==> src/rtl/contador_eventos.sv <==
// Event counter for the Mealy detector output z, with sticky wrap flag
// and a retriggerable stretcher that keeps a board LED visible.
module contador_eventos #(
  parameter int unsigned WIDTH   = 4,
  parameter int unsigned STRETCH = 12000000,
  parameter int unsigned EDGE    = 0
) (
  input  logic             clk,
  input  logic             reset,
  input  logic             z,
  input  logic             en,
  input  logic             clr,
  output logic [WIDTH-1:0] count,
  output logic             ovf,
  output logic             led
);

  localparam int unsigned TW = $clog2(STRETCH);
  localparam logic [TW-1:0] TLOAD = TW'(STRETCH - 1);

  typedef enum logic [1:0] {
    S_IDLE = 2'b01,
    S_HOLD = 2'b10
  } state_t;

  logic             r_zq;
  logic [WIDTH-1:0] r_count;
  logic             r_ovf;
  logic             r_led;
  state_t           r_state;
  logic [TW-1:0]    r_timer;

  logic             w_ev;
  logic             w_acc;
  state_t           w_state_nxt;
  logic [TW-1:0]    w_timer_nxt;

  assign w_ev  = (EDGE == 0) ? z : (z & ~r_zq);
  assign w_acc = w_ev & en & ~clr;

  always_ff @(posedge clk or negedge reset) begin
    if (!reset) begin
      r_zq <= 1'b0;
    end else begin
      r_zq <= z;
    end
  end

  // clr wins over a coincident event
  always_ff @(posedge clk or negedge reset) begin
    if (!reset) begin
      r_count <= '0;
      r_ovf   <= 1'b0;
    end else if (clr) begin
      r_count <= '0;
      r_ovf   <= 1'b0;
    end else if (w_acc) begin
      r_count <= r_count + 1'b1;
      if (&r_count) begin
        r_ovf <= 1'b1;
      end
    end
  end

  always_ff @(posedge clk or negedge reset) begin
    if (!reset) begin
      r_state <= S_IDLE;
      r_timer <= '0;
      r_led   <= 1'b0;
    end else begin
      r_state <= w_state_nxt;
      r_timer <= w_timer_nxt;
      r_led   <= (w_state_nxt == S_HOLD);
    end
  end

  always_comb begin
    w_state_nxt = r_state;
    w_timer_nxt = r_timer;
    case (r_state)
      S_IDLE: begin
        if (w_acc) begin
          w_state_nxt = S_HOLD;
          w_timer_nxt = TLOAD;
        end
      end
      S_HOLD: begin
        if (w_acc) begin
          w_timer_nxt = TLOAD;
        end else if (r_timer == '0) begin
          w_state_nxt = S_IDLE;
        end else begin
          w_timer_nxt = r_timer - 1'b1;
        end
      end
      default: begin
        w_state_nxt = S_IDLE;
        w_timer_nxt = '0;
      end
    endcase
  end

  assign count = r_count;
  assign ovf   = r_ovf;
  assign led   = r_led;

endmodule

==> config.mk <==
export PLATFORM = ihp-sg13g2
export DESIGN_NAME = contador_eventos
export DESIGN_NICKNAME = d
export VERILOG_FILES = /design/src/rtl/contador_eventos.sv
export SDC_FILE = /design/constraint.sdc
export NUM_CORES = 1
export LEC_CHECK = 0
export ABC_AREA = 0
export BUFFER_PORTS_ARGS = -buffer_cell sg13g2_buf_2
export CAP_MARGIN = 30
export CORE_MARGIN = 20
export CORE_UTILIZATION = 35
export CTS_BUF_LIST = sg13g2_buf_2
export CTS_CLUSTER_SIZE = 8
export DETAILED_ROUTE_END_ITERATION = 16
export GPL_ROUTABILITY_DRIVEN = 0
export HOLD_SLACK_MARGIN = 0.03
export PLACE_DENSITY = 0.51
export RECOVER_POWER = 100
export SLEW_MARGIN = 25
export SYNTH_ARGS = -nofsm -noshare
export SYNTH_HDL_FRONTEND = slang
export SYNTH_SLANG_ARGS = --single-unit
==> constraint.sdc <==
create_clock -name clk -period 2 [get_ports clk]
set_input_delay 0.4 -clock clk [delete_from_list [all_inputs] [get_ports clk]]
set_output_delay 0.4 -clock clk [all_outputs]
set_load 0.1 [all_outputs]
==> ihp-sg13g2_excerpts/config.mk <==
# Some lines of ihp-sg13g2/config.mk
# The design's config.mk overrides what is set with ?=.
export DONT_USE_CELLS += \
sg13g2_lgcp_1 \
sg13g2_sighold \
sg13g2_slgcp_1 \
sg13g2_dfrbp_2
export IO_PLACER_V ?= Metal2
export IO_PLACER_H ?= Metal3
export MIN_ROUTING_LAYER    ?= Metal2
export MAX_ROUTING_LAYER    ?= Metal5
==> ihp-sg13g2_excerpts/tech.lef <==
# Some lines of ihp-sg13g2/lef/sg13g2_tech.lef
LAYER Metal1
  TYPE ROUTING ;
  DIRECTION HORIZONTAL ;
  PITCH 0.42 ;
  WIDTH 0.16 ;
END Metal1
LAYER Metal2
  TYPE ROUTING ;
  DIRECTION VERTICAL ;
  PITCH 0.48 ;
  WIDTH 0.20 ;
END Metal2
LAYER Metal3
  TYPE ROUTING ;
  DIRECTION HORIZONTAL ;
  PITCH 0.42 ;
  WIDTH 0.20 ;
END Metal3
LAYER Metal4
  TYPE ROUTING ;
  DIRECTION VERTICAL ;
  PITCH 0.48 ;
  WIDTH 0.20 ;
END Metal4
LAYER Metal5
  TYPE ROUTING ;
  DIRECTION HORIZONTAL ;
  PITCH 0.42 ;
  WIDTH 0.20 ;
END Metal5
# Some lines of ihp-sg13g2/lef/sg13g2_stdcell.lef
SITE CoreSite
  CLASS CORE ;
  SIZE 0.48 BY 3.78 ;
END CoreSite
==> ihp-sg13g2_excerpts/setRC.tcl <==
# Some lines of ihp-sg13g2/setRC.tcl
# Resistance in kohm and capacitance in pF, per um of wire. Final timing uses extracted values instead.
set_layer_rc -layer Metal2 -resistance 2.53519E-03 -capacitance 1.69121E-04
set_layer_rc -layer Metal3 -resistance 1.54329E-03 -capacitance 1.82832E-04
set_layer_rc -layer Metal4 -resistance 6.31424E-04 -capacitance 1.66454E-04
set_layer_rc -layer Metal5 -resistance 6.84051E-04 -capacitance 8.57431E-05
set_wire_rc -signal -resistance 2.07259E-03 -capacitance 1.73072E-04
set_wire_rc -clock -resistance 2.48603E-03 -capacitance 1.44812E-04
==> ihp-sg13g2_excerpts/cells.lib <==
/* Excerpt of the cell library that the flow read, with its values unchanged. Cells: for some kinds
   of gate, the type with the most total area after synthesis (run 1). Some cells of the worst setup
   path after layout (run 1) are included. Delay tables are given for some arcs of that path.
   Further tables are examples, with their first few index points only. Everything else is left out.
   */
/* ihp-sg13g2/lib/sg13g2_stdcell_typ_1p20V_25C.lib */
library (sg13g2_stdcell_typ_1p20V_25C) {
  delay_model : table_lookup;
  capacitive_load_unit (1,pf);
  leakage_power_unit : "1pW";
  time_unit : "1ns";
  voltage_unit : "1V";
  input_threshold_pct_fall : 50;
  input_threshold_pct_rise : 50;
  nom_temperature : 25;
  nom_voltage : 1.2;
  output_threshold_pct_fall : 50;
  output_threshold_pct_rise : 50;
  slew_lower_threshold_pct_fall : 20;
  slew_lower_threshold_pct_rise : 20;
  slew_upper_threshold_pct_fall : 80;
  slew_upper_threshold_pct_rise : 80;
  operating_conditions (sg13g2_stdcell_typ_1p20V_25C) {
    process : 1;
    temperature : 25;
    voltage : 1.2;
  }
  power_lut_template (POWER_7x7ds1) {
    variable_1 : input_transition_time;
    variable_2 : total_output_net_capacitance;
  }
  lu_table_template (TIMING_DELAY_7x7ds1) {
    variable_1 : input_net_transition;
    variable_2 : total_output_net_capacitance;
  }
  power_lut_template (passive_POWER_7x1ds1) {
    variable_1 : input_transition_time;
  }
  cell (sg13g2_a21oi_1) {
    area : 9.072;
    cell_leakage_power : 114.477;
    pin (Y) {
      direction : "output";
      function : "!((A1*A2)+B1)";
    }
    pin (A1) {
      direction : "input";
      capacitance : 0.00301392;
      rise_capacitance : 0.00298592;
      fall_capacitance : 0.00304192;
    }
    pin (A2) {
      direction : "input";
      capacitance : 0.00304949;
      rise_capacitance : 0.00309582;
      fall_capacitance : 0.00300316;
    }
    pin (B1) {
      direction : "input";
      capacitance : 0.00287829;
      rise_capacitance : 0.0029488;
      fall_capacitance : 0.00280779;
    }
  }
  cell (sg13g2_dfrbpq_1) {
    area : 48.9888;
    cell_leakage_power : 510.516;
    pin (Q) {
      direction : "output";
      function : "IQ";
    }
    pin (CLK) {
      direction : "input";
      capacitance : 0.00276968;
      rise_capacitance : 0.00296935;
      fall_capacitance : 0.00253673;
      internal_power () {
        rise_power (passive_POWER_7x1ds1) {
          index_1 ("0.0186, 0.0966, 0.174");
          values ( \
            "0.0110468, 0.0106605, 0.0106869" \
          );
        }
      }
    }
    pin (D) {
      direction : "input";
      capacitance : 0.00141962;
      rise_capacitance : 0.00140953;
      fall_capacitance : 0.00142972;
    }
    pin (RESET_B) {
      direction : "input";
      capacitance : 0.00508666;
      rise_capacitance : 0.00509659;
      fall_capacitance : 0.00507838;
    }
    ff (IQ,IQN) {
      clear : "RESET_B'";
      clocked_on : "CLK";
      next_state : "D";
    }
  }
  cell (sg13g2_nor2_1) {
    area : 7.2576;
    cell_leakage_power : 82.9235;
    pin (Y) {
      direction : "output";
      function : "!(A+B)";
    }
    pin (A) {
      direction : "input";
      capacitance : 0.00304068;
      rise_capacitance : 0.00301218;
      fall_capacitance : 0.00306918;
    }
    pin (B) {
      direction : "input";
      capacitance : 0.00291906;
      rise_capacitance : 0.00299277;
      fall_capacitance : 0.00284534;
    }
  }
  cell (sg13g2_nor3_1) {
    area : 9.072;
    pin (Y) {
      direction : "output";
      function : "!(A+B+C)";
      timing () {
        related_pin : "B";
        timing_sense : negative_unate;
        timing_type : combinational;
        cell_rise (TIMING_DELAY_7x7ds1) {
          index_1 ("0.0186, 0.0966, 0.174, 0.3294, 0.6408, 1.263, 2.5074");
          index_2 ("0.001, 0.0234, 0.039, 0.0648, 0.108, 0.18, 0.3");
          values ( \
            "0.0713288, 0.270165, 0.406929, 0.632144, 1.00944, 1.63824, 2.68612", \
            "0.0964829, 0.298894, 0.436026, 0.66196, 1.03993, 1.66866, 2.71678", \
            "0.112423, 0.325133, 0.462346, 0.688677, 1.06671, 1.69619, 2.74478", \
            "0.133441, 0.375226, 0.51581, 0.743072, 1.12124, 1.75103, 2.80035", \
            "0.161297, 0.45986, 0.614888, 0.851935, 1.23404, 1.86441, 2.91316", \
            "0.203621, 0.587076, 0.772111, 1.03961, 1.44614, 2.08793, 3.13766", \
            "0.268895, 0.768212, 1.00489, 1.33168, 1.80298, 2.50073, 3.58586" \
          );
        }
      }
    }
    pin (A) {
      direction : "input";
      capacitance : 0.00301098;
      rise_capacitance : 0.00297013;
      fall_capacitance : 0.00305182;
    }
    pin (B) {
      direction : "input";
      capacitance : 0.00302226;
      rise_capacitance : 0.00301265;
      fall_capacitance : 0.00303188;
    }
    pin (C) {
      direction : "input";
      capacitance : 0.00289876;
      rise_capacitance : 0.00297618;
      fall_capacitance : 0.00282134;
    }
  }
  cell (sg13g2_o21ai_1) {
    area : 9.072;
    cell_leakage_power : 126.64;
    pin (Y) {
      direction : "output";
      function : "!((A1+A2)*B1)";
      timing () {
        related_pin : "A2";
        timing_sense : negative_unate;
        timing_type : combinational;
        cell_rise (TIMING_DELAY_7x7ds1) {
          index_1 ("0.0186, 0.0966, 0.174, 0.3294, 0.6408, 1.263, 2.5074");
          index_2 ("0.001, 0.0234, 0.039, 0.0648, 0.108, 0.18, 0.3");
          values ( \
            "0.0584838, 0.216364, 0.323736, 0.501108, 0.797254, 1.29094, 2.11355", \
            "0.0878974, 0.251992, 0.359716, 0.537206, 0.834034, 1.32767, 2.1505", \
            "0.108542, 0.286795, 0.394957, 0.572486, 0.869307, 1.3633, 2.186", \
            "0.138326, 0.351492, 0.466028, 0.646014, 0.942668, 1.43697, 2.25916", \
            "0.182284, 0.454787, 0.590403, 0.787454, 1.09313, 1.58775, 2.4096", \
            "0.246029, 0.602823, 0.773941, 1.01491, 1.36082, 1.8818, 2.7062", \
            "0.341258, 0.812032, 1.03885, 1.34698, 1.78162, 2.39048, 3.28783" \
          );
        }
      }
      internal_power () {
        related_pin : "B1";
        rise_power (POWER_7x7ds1) {
          index_1 ("0.0186, 0.0966, 0.174");
          index_2 ("0.001, 0.0234");
          values ( \
            "0.00172614, 0.00224959", \
            "0.00156982, 0.00200902", \
            "0.00172095, 0.00186158" \
          );
        }
      }
    }
    pin (A1) {
      direction : "input";
      capacitance : 0.00337155;
      rise_capacitance : 0.00346418;
      fall_capacitance : 0.00327892;
    }
    pin (A2) {
      direction : "input";
      capacitance : 0.0033406;
      rise_capacitance : 0.00352754;
      fall_capacitance : 0.00315366;
    }
    pin (B1) {
      direction : "input";
      capacitance : 0.00320963;
      rise_capacitance : 0.00329962;
      fall_capacitance : 0.00311964;
    }
  }
  cell (sg13g2_or4_1) {
    area : 14.5152;
    pin (X) {
      direction : "output";
      function : "(A+B+C+D)";
      timing () {
        related_pin : "C";
        timing_sense : positive_unate;
        timing_type : combinational;
        cell_rise (TIMING_DELAY_7x7ds1) {
          index_1 ("0.0186, 0.0966, 0.174, 0.3294, 0.6408, 1.263, 2.5074");
          index_2 ("0.001, 0.0234, 0.039, 0.0648, 0.108, 0.18, 0.3");
          values ( \
            "0.0632132, 0.130249, 0.173918, 0.24555, 0.365473, 0.564828, 0.896996", \
            "0.102769, 0.170499, 0.214187, 0.285998, 0.4058, 0.605662, 0.937769", \
            "0.128953, 0.197958, 0.241579, 0.313362, 0.433222, 0.632724, 0.965136", \
            "0.166645, 0.238558, 0.282223, 0.353139, 0.472999, 0.672387, 1.00463", \
            "0.218197, 0.297693, 0.340291, 0.411782, 0.531477, 0.730495, 1.06269", \
            "0.285705, 0.380594, 0.42176, 0.493024, 0.612036, 0.811305, 1.14276", \
            "0.365937, 0.482536, 0.530753, 0.601807, 0.721045, 0.919999, 1.25189" \
          );
        }
      }
    }
    pin (A) {
      direction : "input";
      capacitance : 0.00258785;
      rise_capacitance : 0.00260102;
      fall_capacitance : 0.00257468;
    }
    pin (B) {
      direction : "input";
      capacitance : 0.00249715;
      rise_capacitance : 0.00253225;
      fall_capacitance : 0.00246206;
    }
    pin (C) {
      direction : "input";
      capacitance : 0.00246439;
      rise_capacitance : 0.00251537;
      fall_capacitance : 0.00241342;
    }
    pin (D) {
      direction : "input";
      capacitance : 0.00238229;
      rise_capacitance : 0.00248657;
      fall_capacitance : 0.00227801;
    }
  }
}
Cells and area after synthesis (run 1), for the excerpt's cell types
instances and area
  library cell      count  area of all instances (sq um)
  dfrbpq_1          31     1518.7
  o21ai_1           39     353.8
  a21oi_1           18     163.3
  nor2_1            22     159.7
  nor3_1            10     90.7
  or4_1             3      43.5
  other types (20)  96     937.9
  all cells         219    3267.6

Worst setup path after layout (run 1), arc by arc
Extracted parasitics: loads include the wires, and delays are computed at the effective capacitance, not at the whole load.

launch
  path kind = register to register
  clock arrival at the launching flip-flop = 0.2529 ns

arcs
  library cell  arc     transitions  wire delay to the input (ns)  input slew (ns)  fanout  load (pF)  cell delay (ns)
  dfrbpq_1      CLK->Q  rise->fall   0.0000                        0.0581           5       0.0213     0.2230
  nor3_1        B->Y    fall->rise   0.0002                        0.0730           4       0.0178     0.2400
  nand4_1       D->Y    rise->fall   0.0002                        0.2518           4       0.0188     0.2942
  o21ai_1       A2->Y   fall->rise   0.0002                        0.2455           7       0.0399     0.4335
  or4_1         C->X    rise->rise   0.0003                        0.4227           1       0.0038     0.1915
  o21ai_1       B1->Y   rise->fall   0.0000                        0.0396           1       0.0021     0.0409

at the end point
  data arrival time = 1.6770 ns
  required time = 2.1411 ns
  path slack = 0.4642 ns

==> results of run 1 <==
[cell usage in the layout, fill, tap and decap left out, drive strengths merged]
cell type	netlist	final
nor2	22	22
nand2	18	18
nor2b	2	2
nand2b	2	2
a22oi	4	4
a21oi	18	18
or4	4	4
nor4	8	8
a21o	5	5
xor2	2	2
dfrbpq	31	31
or2	5	5
inv	11	12
nand3	7	7
xnor2	3	3
o21ai	39	39
and2	5	5
nand3b	1	1
buf	9	33
a221oi	2	2
and4	3	3
nand4	6	6
nor3	10	10
and3	2	2
[power by group]
part	switching (W)	internal [W]
logic	0.0000527	0.0000332
registers	0.0000313	0.000848
clock network	0.000147	0.0000895
total	0.000231	0.000970
[area by class of cell]
type	count	area share [%]
Multi-Input combinational cell	168	46.7
Sequential cell	31	43.7
Timing Repair Buffer	24	5.38
Clock inverter	1	0.157
Inverter	11	1.72
Clock buffer	9	2.35
[cells by family after synthesis]
logic type / share of synthesized area (%)
simple gates: 27.5
compound gates: 20.0
flops: 46.5
buf+inv: 3.83
xor+xnor: 2.22
[metrics by stage]
| step | area [um^2] | utilization (%) | setup slack (ns) | total power (W) |
|---|---|---|---|---|
| 4_1_cts | 3490 | 40.1 | 0.496 | 0.00121 |
| 2_1_floorplan | 3270 | - | 0.648 | 0.000945 |
| 6_report | 3480 | 39.9 | 0.464 | 0.00120 |
| 5_1_grt | 3480 | 39.9 | 0.353 | 0.00125 |
| 3_3_place_gp | 3410 | 39.1 | 0.523 | 0.000980 |
| 3_5_place_dp | 3410 | 39.1 | 0.513 | 0.000978 |
[worst register-to-register path, delay by kind of cell (launching register included)]
kind / cells / stage delay, ns
flops: 1 / 0.22
compound gates: 2 / 0.47
simple gates: 3 / 0.72
[flip-flops by register name, summed over array words and instances (netlist names)]
name     flops
led          1
count        4
r_state      1
r_timer     24
ovf          1
[how the worst max path moves through the flow]
stage	depth (start not counted)	startpoint	endpoint	slack, ns
2_1_floorplan	5	led	r_timer[17]	0.65
3_3_place_gp	6	clr	r_timer[3]	0.52
3_5_place_dp	5	r_timer[4]	r_timer[10]	0.51
4_1_cts	5	r_timer[4]	r_timer[10]	0.50
5_1_grt	5	r_timer[4]	r_timer[0]	0.35
6_report	5	r_timer[18]	r_timer[10]	0.46
[per-layer routing]
metal,up-vias,share of wire (%)
Metal5,-,0
Metal4,0,2.2
Metal3,39,49
Metal2,756,49
Metal1,857,-
==> run_results.csv, run 1 <==
group,metric,value,unit
synth,synth_most_common_cell,"o21ai_1",
sta,timing.slew.headroom,82.8,%
setup_path,crit_required,2.14,ns
synth,synth.distinct_cells,26,
clock_network,cts_root_buf,"buf_2",
setup_path,rr_worst_depth,5,
sta,setup_tns,0,ns
clock_network,clock_path_buffers,2,
cells_and_area,nets,250,
run,cap_violations,0,
sta,hold_viol,0,
sta,min_period_over_period,76.8,%
synth,ys.flop_type,"dfrbpq_1",
setup_path,reg2reg_from,"r_timer[18]",
cells_and_area,diodes,0,
setup_path,endpoint_kind,"register",
cells_and_area,final_cells,244,
sta,holdWs,0.285,ns
synth,syn_avg_cell_area,14.9,um^2
floorplan,tap_cells,0,
floorplan,die_area,18700,um^2
sta,worstMarginPinSlew,0.432,ns
cells_and_area,syn2layout_area_growth,6.39,%
sta,fin_crit,1.54,ns
global_routing,grt.metal3_usage,8.95,%
setup_path,slowest_stage,"o21ai_1",
setup_path,worstSetupStartpointType,"register",
clock_network,holdBufCountCts,0,
setup_path,critPathMaxStageDelay,0.43,ns
clock_network,cts_buffers,9,
cells_and_area,multi_input_area,1620,um^2
clock_network,cts_setup_buffers,0,
run_status,outcome,"completed",
setup_path,worstPathMaxFanout,7,
routing,wl_per_cell,25.9,um
sta,drv_fanout,0,
routing,vias,1652,
setup_path,reg2reg_slack,0.46,ns
synth,ys_top_cells_by_count,"39 x o21ai_1, 31 x dfrbpq_1, 22 x nor2_1",
routing,wl,6320,um
cells_and_area,drive_gt1_share,6.97,%
synth,ys_warn_count,1,
global_routing,grt_max_degree,9,
setup_path,crit_family,"simple AND/OR/NAND/NOR gates",
global_routing,grt_use_total,5.07,%
placement,dp_hpwl,4570,um
sta,rsz0062_at_grt,"false",
routing,postRouteAntennaNets,0,
synth,synth_seq_area_share,46.5,%
setup_path,cp_num_buf_inv,0,
synth,syn_inst,219,
synth,netlist_area,3270,um^2
routing,first_iter_violations,51,
clock_network,clock_latency,0.25,ns
floorplan,core-area,8710,um^2
cells_and_area,fillers,566,
power,p_leak,337,nW
synth,synth.largest_area_cell,"dfrbpq_1",
synth,synth.area.top_cells,"dfrbpq_1 46%, o21ai_1 11%, a21oi_1 5.0%, nor2_1 4.9%, nand2_1 4.0%",
cells_and_area,regArea,1520,um^2
global_routing,grt_util_metal4,0,%
floorplan,rows,24,
floorplan,die_h,137,um
floorplan,io_pins,11,
sta,fin_skew,0.00866,ns
synth,yosysTopAreaCellShare,46.5,%
min_path,min_path_type,"register to register",
clock_network,clock-sinks,31,
global_routing,grt_util_metal2,11.6,%
global_routing,grt_pass1_wl,10000,um
placement,io_buffers,10,
global_routing,overflow,0,
power,p_per_area,346,nW/um^2
synth,synth_seq_cells,31,
min_path,holdPathEnd,"ovf",
floorplan,die_x,137,um
sta,fmax,651,MHz
setup_path,path_class,"register to register",
sta,setup_viol,0,
sta,slew_viol_final,0,
global_routing,antenna_found_initial,0,
setup_path,path_cells,"nor3_1 > nand4_1 > o21ai_1 > or4_1 > o21ai_1",
placement,placedCellCount,234,
floorplan,initial_core_util,37.5,%
power,vdd_drop_max,0.00406,V
clock_network,cts_max_level,3,
routing,wl_metal3,3110,um
synth,syn_nets,224,
clock_network,cts.repair.resized,0,
routing,drt_pre_antenna_iters,4,
clock_network,cts_tree,"done",
global_routing,grt_pass1_vias,1687,
setup_path,arrival,1.68,ns
routing,wl_metal4,142,um
global_routing,busiest_layer,"Metal2",
routing,viasPerCell,6.77,
clock_network,path_clk_slew,0.06,ns
min_path,min_from,"ovf",
routing,route.detailed.drc,0,
routing,drt-metal2-wl,3070,um
setup_path,worstReg2RegEnd,"r_timer[10]",
setup_path,path_common_cell,"o21ai_1",
min_path,min_delay_path_depth,2,
(Power assumes the default switching activity.)
==> run 2, diff against run 1 <==
--- a/config.mk
+++ b/config.mk
@@ -15,7 +15,7 @@
 export DETAILED_ROUTE_END_ITERATION = 16
 export GPL_ROUTABILITY_DRIVEN = 0
 export HOLD_SLACK_MARGIN = 0.03
-export PLACE_DENSITY = 0.51
+export PLACE_DENSITY = 0.52
 export RECOVER_POWER = 100
 export SLEW_MARGIN = 25
 export SYNTH_ARGS = -nofsm -noshare
==> constraint.sdc (replaced) <==
create_clock -name clk -period 1.4 [get_ports clk]
set_input_delay 0.28 -clock clk [delete_from_list [all_inputs] [get_ports clk]]
set_output_delay 0.28 -clock clk [all_outputs]
set_load 0.1 [all_outputs]
==> run 2 against run 1 <==
Compared with the run above: clock-buffer cell count is the same; combinational power grew 58%; routed wire length grew 2.2%; die area is the same; worst setup slack lost 0.35 ns; clock skew grew 0.0049 ns; highest routed layer unchanged; total power grew 43%; sequential power grew 42%; flip-flop and latch count is the same; largest cell class unchanged; fmax grew 20%; sequential share of layout area shrank 2.2 points.
==> run_results.csv, run 2 (synthesis gave the netlist of run 1 again) <==
group,metric,value,unit
setup_path,crit_path_start,"r_timer[5]",
global_routing,grt_pass1_wl,10400,um
clock_network,cts_buffers,9,
global_routing,overflow,0,
cells_and_area,drive_gt1_share,7.04,%
sta,rsz0062_at_grt,"false",
global_routing,grt_use_total,5.17,%
global_routing,antenna_found_initial,0,
run,cap_violations,0,
placement,placedCellCount,260,
setup_path,reg2reg_from,"r_timer[5]",
power,p_leak,325,nW
sta,fin_crit,1.28,ns
setup_path,cp_num_buf_inv,0,
sta,timing.slew.headroom,83.1,%
floorplan,core-area,8710,um^2
cells_and_area,nets,276,
floorplan,rows,24,
sta,slew_viol_final,0,
clock_network,holdBufCountCts,0,
clock_network,clock_path_buffers,2,
cells_and_area,layout_commonest_cell,"buf_1",
routing,drt_pre_antenna_iters,4,
sta,drv_fanout,0,
clock_network,cts_root_buf,"buf_2",
floorplan,die_h,137,um
setup_path,endpoint_kind,"register",
setup_path,arrival,1.39,ns
setup_path,crit_family,"simple AND/OR/NAND/NOR gates",
setup_path,path_class,"register to register",
routing,drt-metal2-wl,3110,um
routing,route.detailed.drc,0,
routing,first_iter_violations,73,
placement,dp_hpwl,4950,um
sta,setup_viol,0,
routing,wl_metal3,3240,um
setup_path,worstPathMaxFanout,5,
run_status,outcome,"completed",
sta,setup_tns,0,ns
sta,fmax,781,MHz
routing,postRouteAntennaNets,0,
floorplan,die_area,18700,um^2
power,p_total,0.00172,W
clock_network,cts_setup_buffers,0,
sta,min_period_over_period,91.5,%
setup_path,slowest_stage,"nor4_2",
setup_path,critPathMaxStageDelay,0.25,ns
power,vdd_drop_max,0.00406,V
clock_network,path_clk_slew,0.05,ns
cells_and_area,largest_register_ffs,24,
min_path,min_path_type,"primary input to register",
routing,wl,6460,um
cells_and_area,syn2layout_area_growth,12.1,%
routing,wl_per_cell,23.9,um
routing,viasPerCell,6.53,
sta,fin_skew,0.0135,ns
floorplan,die_x,137,um
sta,worstMarginPinSlew,0.423,ns
floorplan,initial_core_util,37.5,%
min_path,min_from,"clr",
cells_and_area,final_cells,270,
routing,vias,1762,
clock_network,clock-sinks,31,
cells_and_area,largest_register,"r_timer",
clock_network,cts_tree,"done",
setup_path,path_cells,"nor4_2 > and3_1 > nand4_1 > or2_1 > a221oi_1",
setup_path,worstSetupStartpointType,"register",
power,p_per_area,470,nW/um^2
cells_and_area,finalCoreUtilization,42.1,%
routing,top_layer,"Metal4",
routing,wl_metal4,107,um
global_routing,grt_pass1_vias,1815,
clock_network,clock_latency,0.25,ns
cells_and_area,final_cell_mix,"44 x buf_1, 39 x o21ai_1, 31 x dfrbpq_1, 22 x nor2_1",
cells_and_area,diodes,0,
global_routing,grt_max_degree,9,
floorplan,tap_cells,0,
placement,io_buffers,10,
floorplan,io_pins,11,
sta,hold_viol,0,
clock_network,cts.repair.resized,0,
setup_path,crit_required,1.51,ns
clock_network,cts_max_level,3,
run 2: changes by cell type in the layout (fill, tap and decap cells not counted), sizes merged:
cell	before	now
buf	33	59
run 2: power breakdown:
part / total [W] / switching (W) / internal [W]
combinational: 0.000136 / 0.0000832 / 0.0000532
clock: 0.000331 / 0.000203 / 0.000128
sequential: 0.00125 / 0.0000422 / 0.00121
run 2: routing by layer:
metal / up-vias / track usage, %
Metal1: 912 / -
Metal2: 828 / 11.6
Metal3: 22 / 9.31
Metal4: 0 / 0
Metal5: - / 0
run 2: per-stage QoR:
stage	area (um^2)	hold slack [ns]	worst slack, ns
after floorplan	3270	0.294	0.0483
after global placement	3590	0.274	0.123
after detailed placement	3590	0.275	0.120
after CTS	3670	0.185	0.118
after global routing	3660	0.166	0.0253
final	3660	0.200	0.119
run 2: final timing paths:
path	endpoint	slack, ns	depth (start not counted)
min in group asynchronous	r_timer[6]	0.35	1
min reg2reg	ovf	0.28	2
max reg2reg	r_timer[17]	0.12	5
min	count[0]	0.20	2
max	r_timer[17]	0.12	5
max in group asynchronous	r_timer[22]	0.74	2
run 2: final cells by class:
class                      instances  area (um^2)
multi-input combinational        168         1620
fill                             564         5050
clock buffer                       9         81.6
inverter                          11         59.9
sequential                        31         1520
timing repair buffer              50          374
clock inverter                     1         5.44
==> run 3, diff against run 2 <==
--- a/config.mk
+++ b/config.mk
@@ -8,7 +8,7 @@
 export ABC_AREA = 0
 export BUFFER_PORTS_ARGS = -buffer_cell sg13g2_buf_2
 export CAP_MARGIN = 30
-export CORE_MARGIN = 20
+export CORE_ASPECT_RATIO = 2
 export CORE_UTILIZATION = 35
 export CTS_BUF_LIST = sg13g2_buf_2
 export CTS_CLUSTER_SIZE = 8
==> run 3 against run 2 <==
Compared with the run above: final area is 0.74% higher; via count is 3.5% higher; non-clock buffer count stayed put; utilization is 0.85 points lower; worst hold slack better by 0.011 ns; critical path depth is 2 higher; total power is 0.35% lower; worst setup slack worse by 0.0064 ns; routed wire length is 9.5% higher; sequential share of layout area is 0.26 points lower; critical path type unchanged.
==> run_results.csv, run 3 (synthesis gave the netlist of run 1 again) <==
group,metric,value,unit
routing,drt-metal2-wl,3960,um
setup_path,arrival,1.41,ns
placement,pre_cts_slack,0.0444,ns
sta,hold_viol,0,
global_routing,grt_max_degree,9,
routing,vias,1823,
setup_path,critPathMaxStageDelay,0.23,ns
global_routing,grt_use_total,6.14,%
routing,top_layer,"Metal4",
placement,dpl-instance-area,3590,um^2
global_routing,antenna_found_initial,0,
min_path,min_path_type,"primary input to register",
cells_and_area,largest_register_ffs,24,
sta,fin_skew,0.00919,ns
placement,dp_hpwl,5600,um
floorplan,io_pins,11,
floorplan,rows,35,
clock_network,clock_path_buffers,2,
sta,setup_viol,0,
placement,placedCellCount,257,
power,p_leak,335,nW
global_routing,overflow,0,
routing,wl_per_cell,26.2,um
setup_path,path_cells,"nor4_2 > nand4_1 > buf_2 > o21ai_1 > buf_2 > o21ai_1 > or2_1",
placement,io_buffers,10,
routing,drt_pre_antenna_iters,4,
sta,fin_crit,1.29,ns
clock_network,holdBufCountCts,0,
clock_network,cts_buffers,9,
sta,fmax,777,MHz
floorplan,die_h,172,um
routing,wl,7080,um
sta,worst_slack,0.113,ns
floorplan,core-area,8950,um^2
routing,viasPerCell,6.75,
cells_and_area,finish.instance_area,3690,um^2
floorplan,die_x,103,um
sta,slew_viol_final,0,
setup_path,cp_num_buf_inv,2,
floorplan,die_area,17700,um^2
sta,drv_fanout,0,
global_routing,grt_pass1_vias,1811,
clock_network,path_clk_slew,0.06,ns
cells_and_area,syn2layout_area_growth,12.9,%
cells_and_area,drive_gt1_share,10.4,%
power,p_per_area,465,nW/um^2
power,vdd_drop_max,0.00245,V
clock_network,clock_latency,0.24,ns
setup_path,worstSetupStartpointType,"register",
sta,min_period_over_period,92.0,%
sta,worstMarginPinSlew,0.421,ns
routing,first_iter_violations,133,
routing,route.detailed.drc,0,
floorplan,initial_core_util,36.5,%
cells_and_area,largest_register,"r_timer",
routing,postRouteAntennaNets,0,
routing,wl_metal4,661,um
cells_and_area,nets,276,
routing,wl_metal3,2460,um
clock_network,cts_max_level,3,
setup_path,path_class,"register to register",
setup_path,slowest_stage,"dfrbpq_2",
cells_and_area,diodes,0,
setup_path,crit_family,"simple AND/OR/NAND/NOR gates",
sta,timing.slew.headroom,83.2,%
cells_and_area,final_cells,270,
cells_and_area,layout_commonest_cell,"o21ai_1",
cells_and_area,final_cell_mix,"39 x o21ai_1, 38 x buf_1, 30 x dfrbpq_1, 21 x nor2_1, 19 x buf_2",
cells_and_area,finalCoreUtilization,41.2,%
clock_network,cts_tree,"done",
clock_network,cts_root_buf,"buf_2",
setup_path,worstPathMaxFanout,7,
floorplan,tap_cells,0,
setup_path,endpoint_kind,"register",
clock_network,clock-sinks,31,
run_status,outcome,"completed",
global_routing,grt_pass1_wl,11500,um
setup_path,crit_required,1.53,ns
run,cap_violations,0,
run 3: cell types whose count changed in the layout (fill, tap and decap cells not counted):
| cell | before | now |
|---|---|---|
| and3_1 | 2 | 1 |
| nor2_2 | 0 | 1 |
| buf_4 | 0 | 2 |
| dfrbpq_1 | 31 | 30 |
| buf_1 | 44 | 38 |
| nor2_1 | 22 | 21 |
| dfrbpq_2 | 0 | 1 |
| and3_2 | 0 | 1 |
| buf_2 | 15 | 19 |
run 3: per-stage QoR:
stage | total power, W | hold slack, ns | TNS, ns
6_report | 0.00172 | 0.211 | 0
4_1_cts | 0.00173 | 0.198 | 0
3_5_place_dp | 0.00141 | 0.286 | 0
2_1_floorplan | 0.00135 | 0.294 | 0
5_1_grt | 0.00180 | 0.187 | -0.00573
3_3_place_gp | 0.00141 | 0.287 | 0
run 3: worst reg2reg max path, stage by stage (launching register included):
cell and delay (ns):
dfrbpq_2 0.23, nor4_2 0.21, nand4_1 0.18, buf_2 0.15, o21ai_1 0.09, buf_2 0.14
o21ai_1 0.07, or2_1 0.10
run 3: repair_timing:
item                                    CTS  global route
resized for setup                         0             4
setup buffers                             0             3
endpoints found under the hold margin     0             0
endpoints found under the setup margin    0            14
run 3: final timing paths:
| path | startpoint | endpoint | slack [ns] | depth (start not counted) |
|---|---|---|---|---|
| min in group asynchronous | reset | r_timer[8] | 0.37 | 1 |
| worst max-delay path | r_timer[16] | r_timer[0] | 0.11 | 7 |
| worst min register to register | ovf | ovf | 0.30 | 2 |
| worst min-delay path | clr | count[0] | 0.21 | 2 |
| worst max register to register | r_timer[16] | r_timer[0] | 0.11 | 7 |
| max in group asynchronous | reset | ovf | 0.74 | 2 |
run 3: per-layer routing:
metal / up-vias / GRT usage [%]
Metal5: - / 0
Metal1: 915 / -
Metal2: 823 / 18.5
Metal4: 0 / 0.616
Metal3: 85 / 7.18
run 3: area by class of cell:
type | instances | area (um^2)
multi-input combinational | 168 | 1630
clock buffer | 9 | 81.6
clock inverter | 1 | 5.44
fill | 607 | 5260
inverter | 11 | 59.9
sequential | 31 | 1520
timing repair buffer | 50 | 396
run 3: where the power goes:
part           internal (W)  switching, W
sequential          0.00121     0.0000409
clock              0.000128      0.000196
combinational     0.0000545     0.0000837
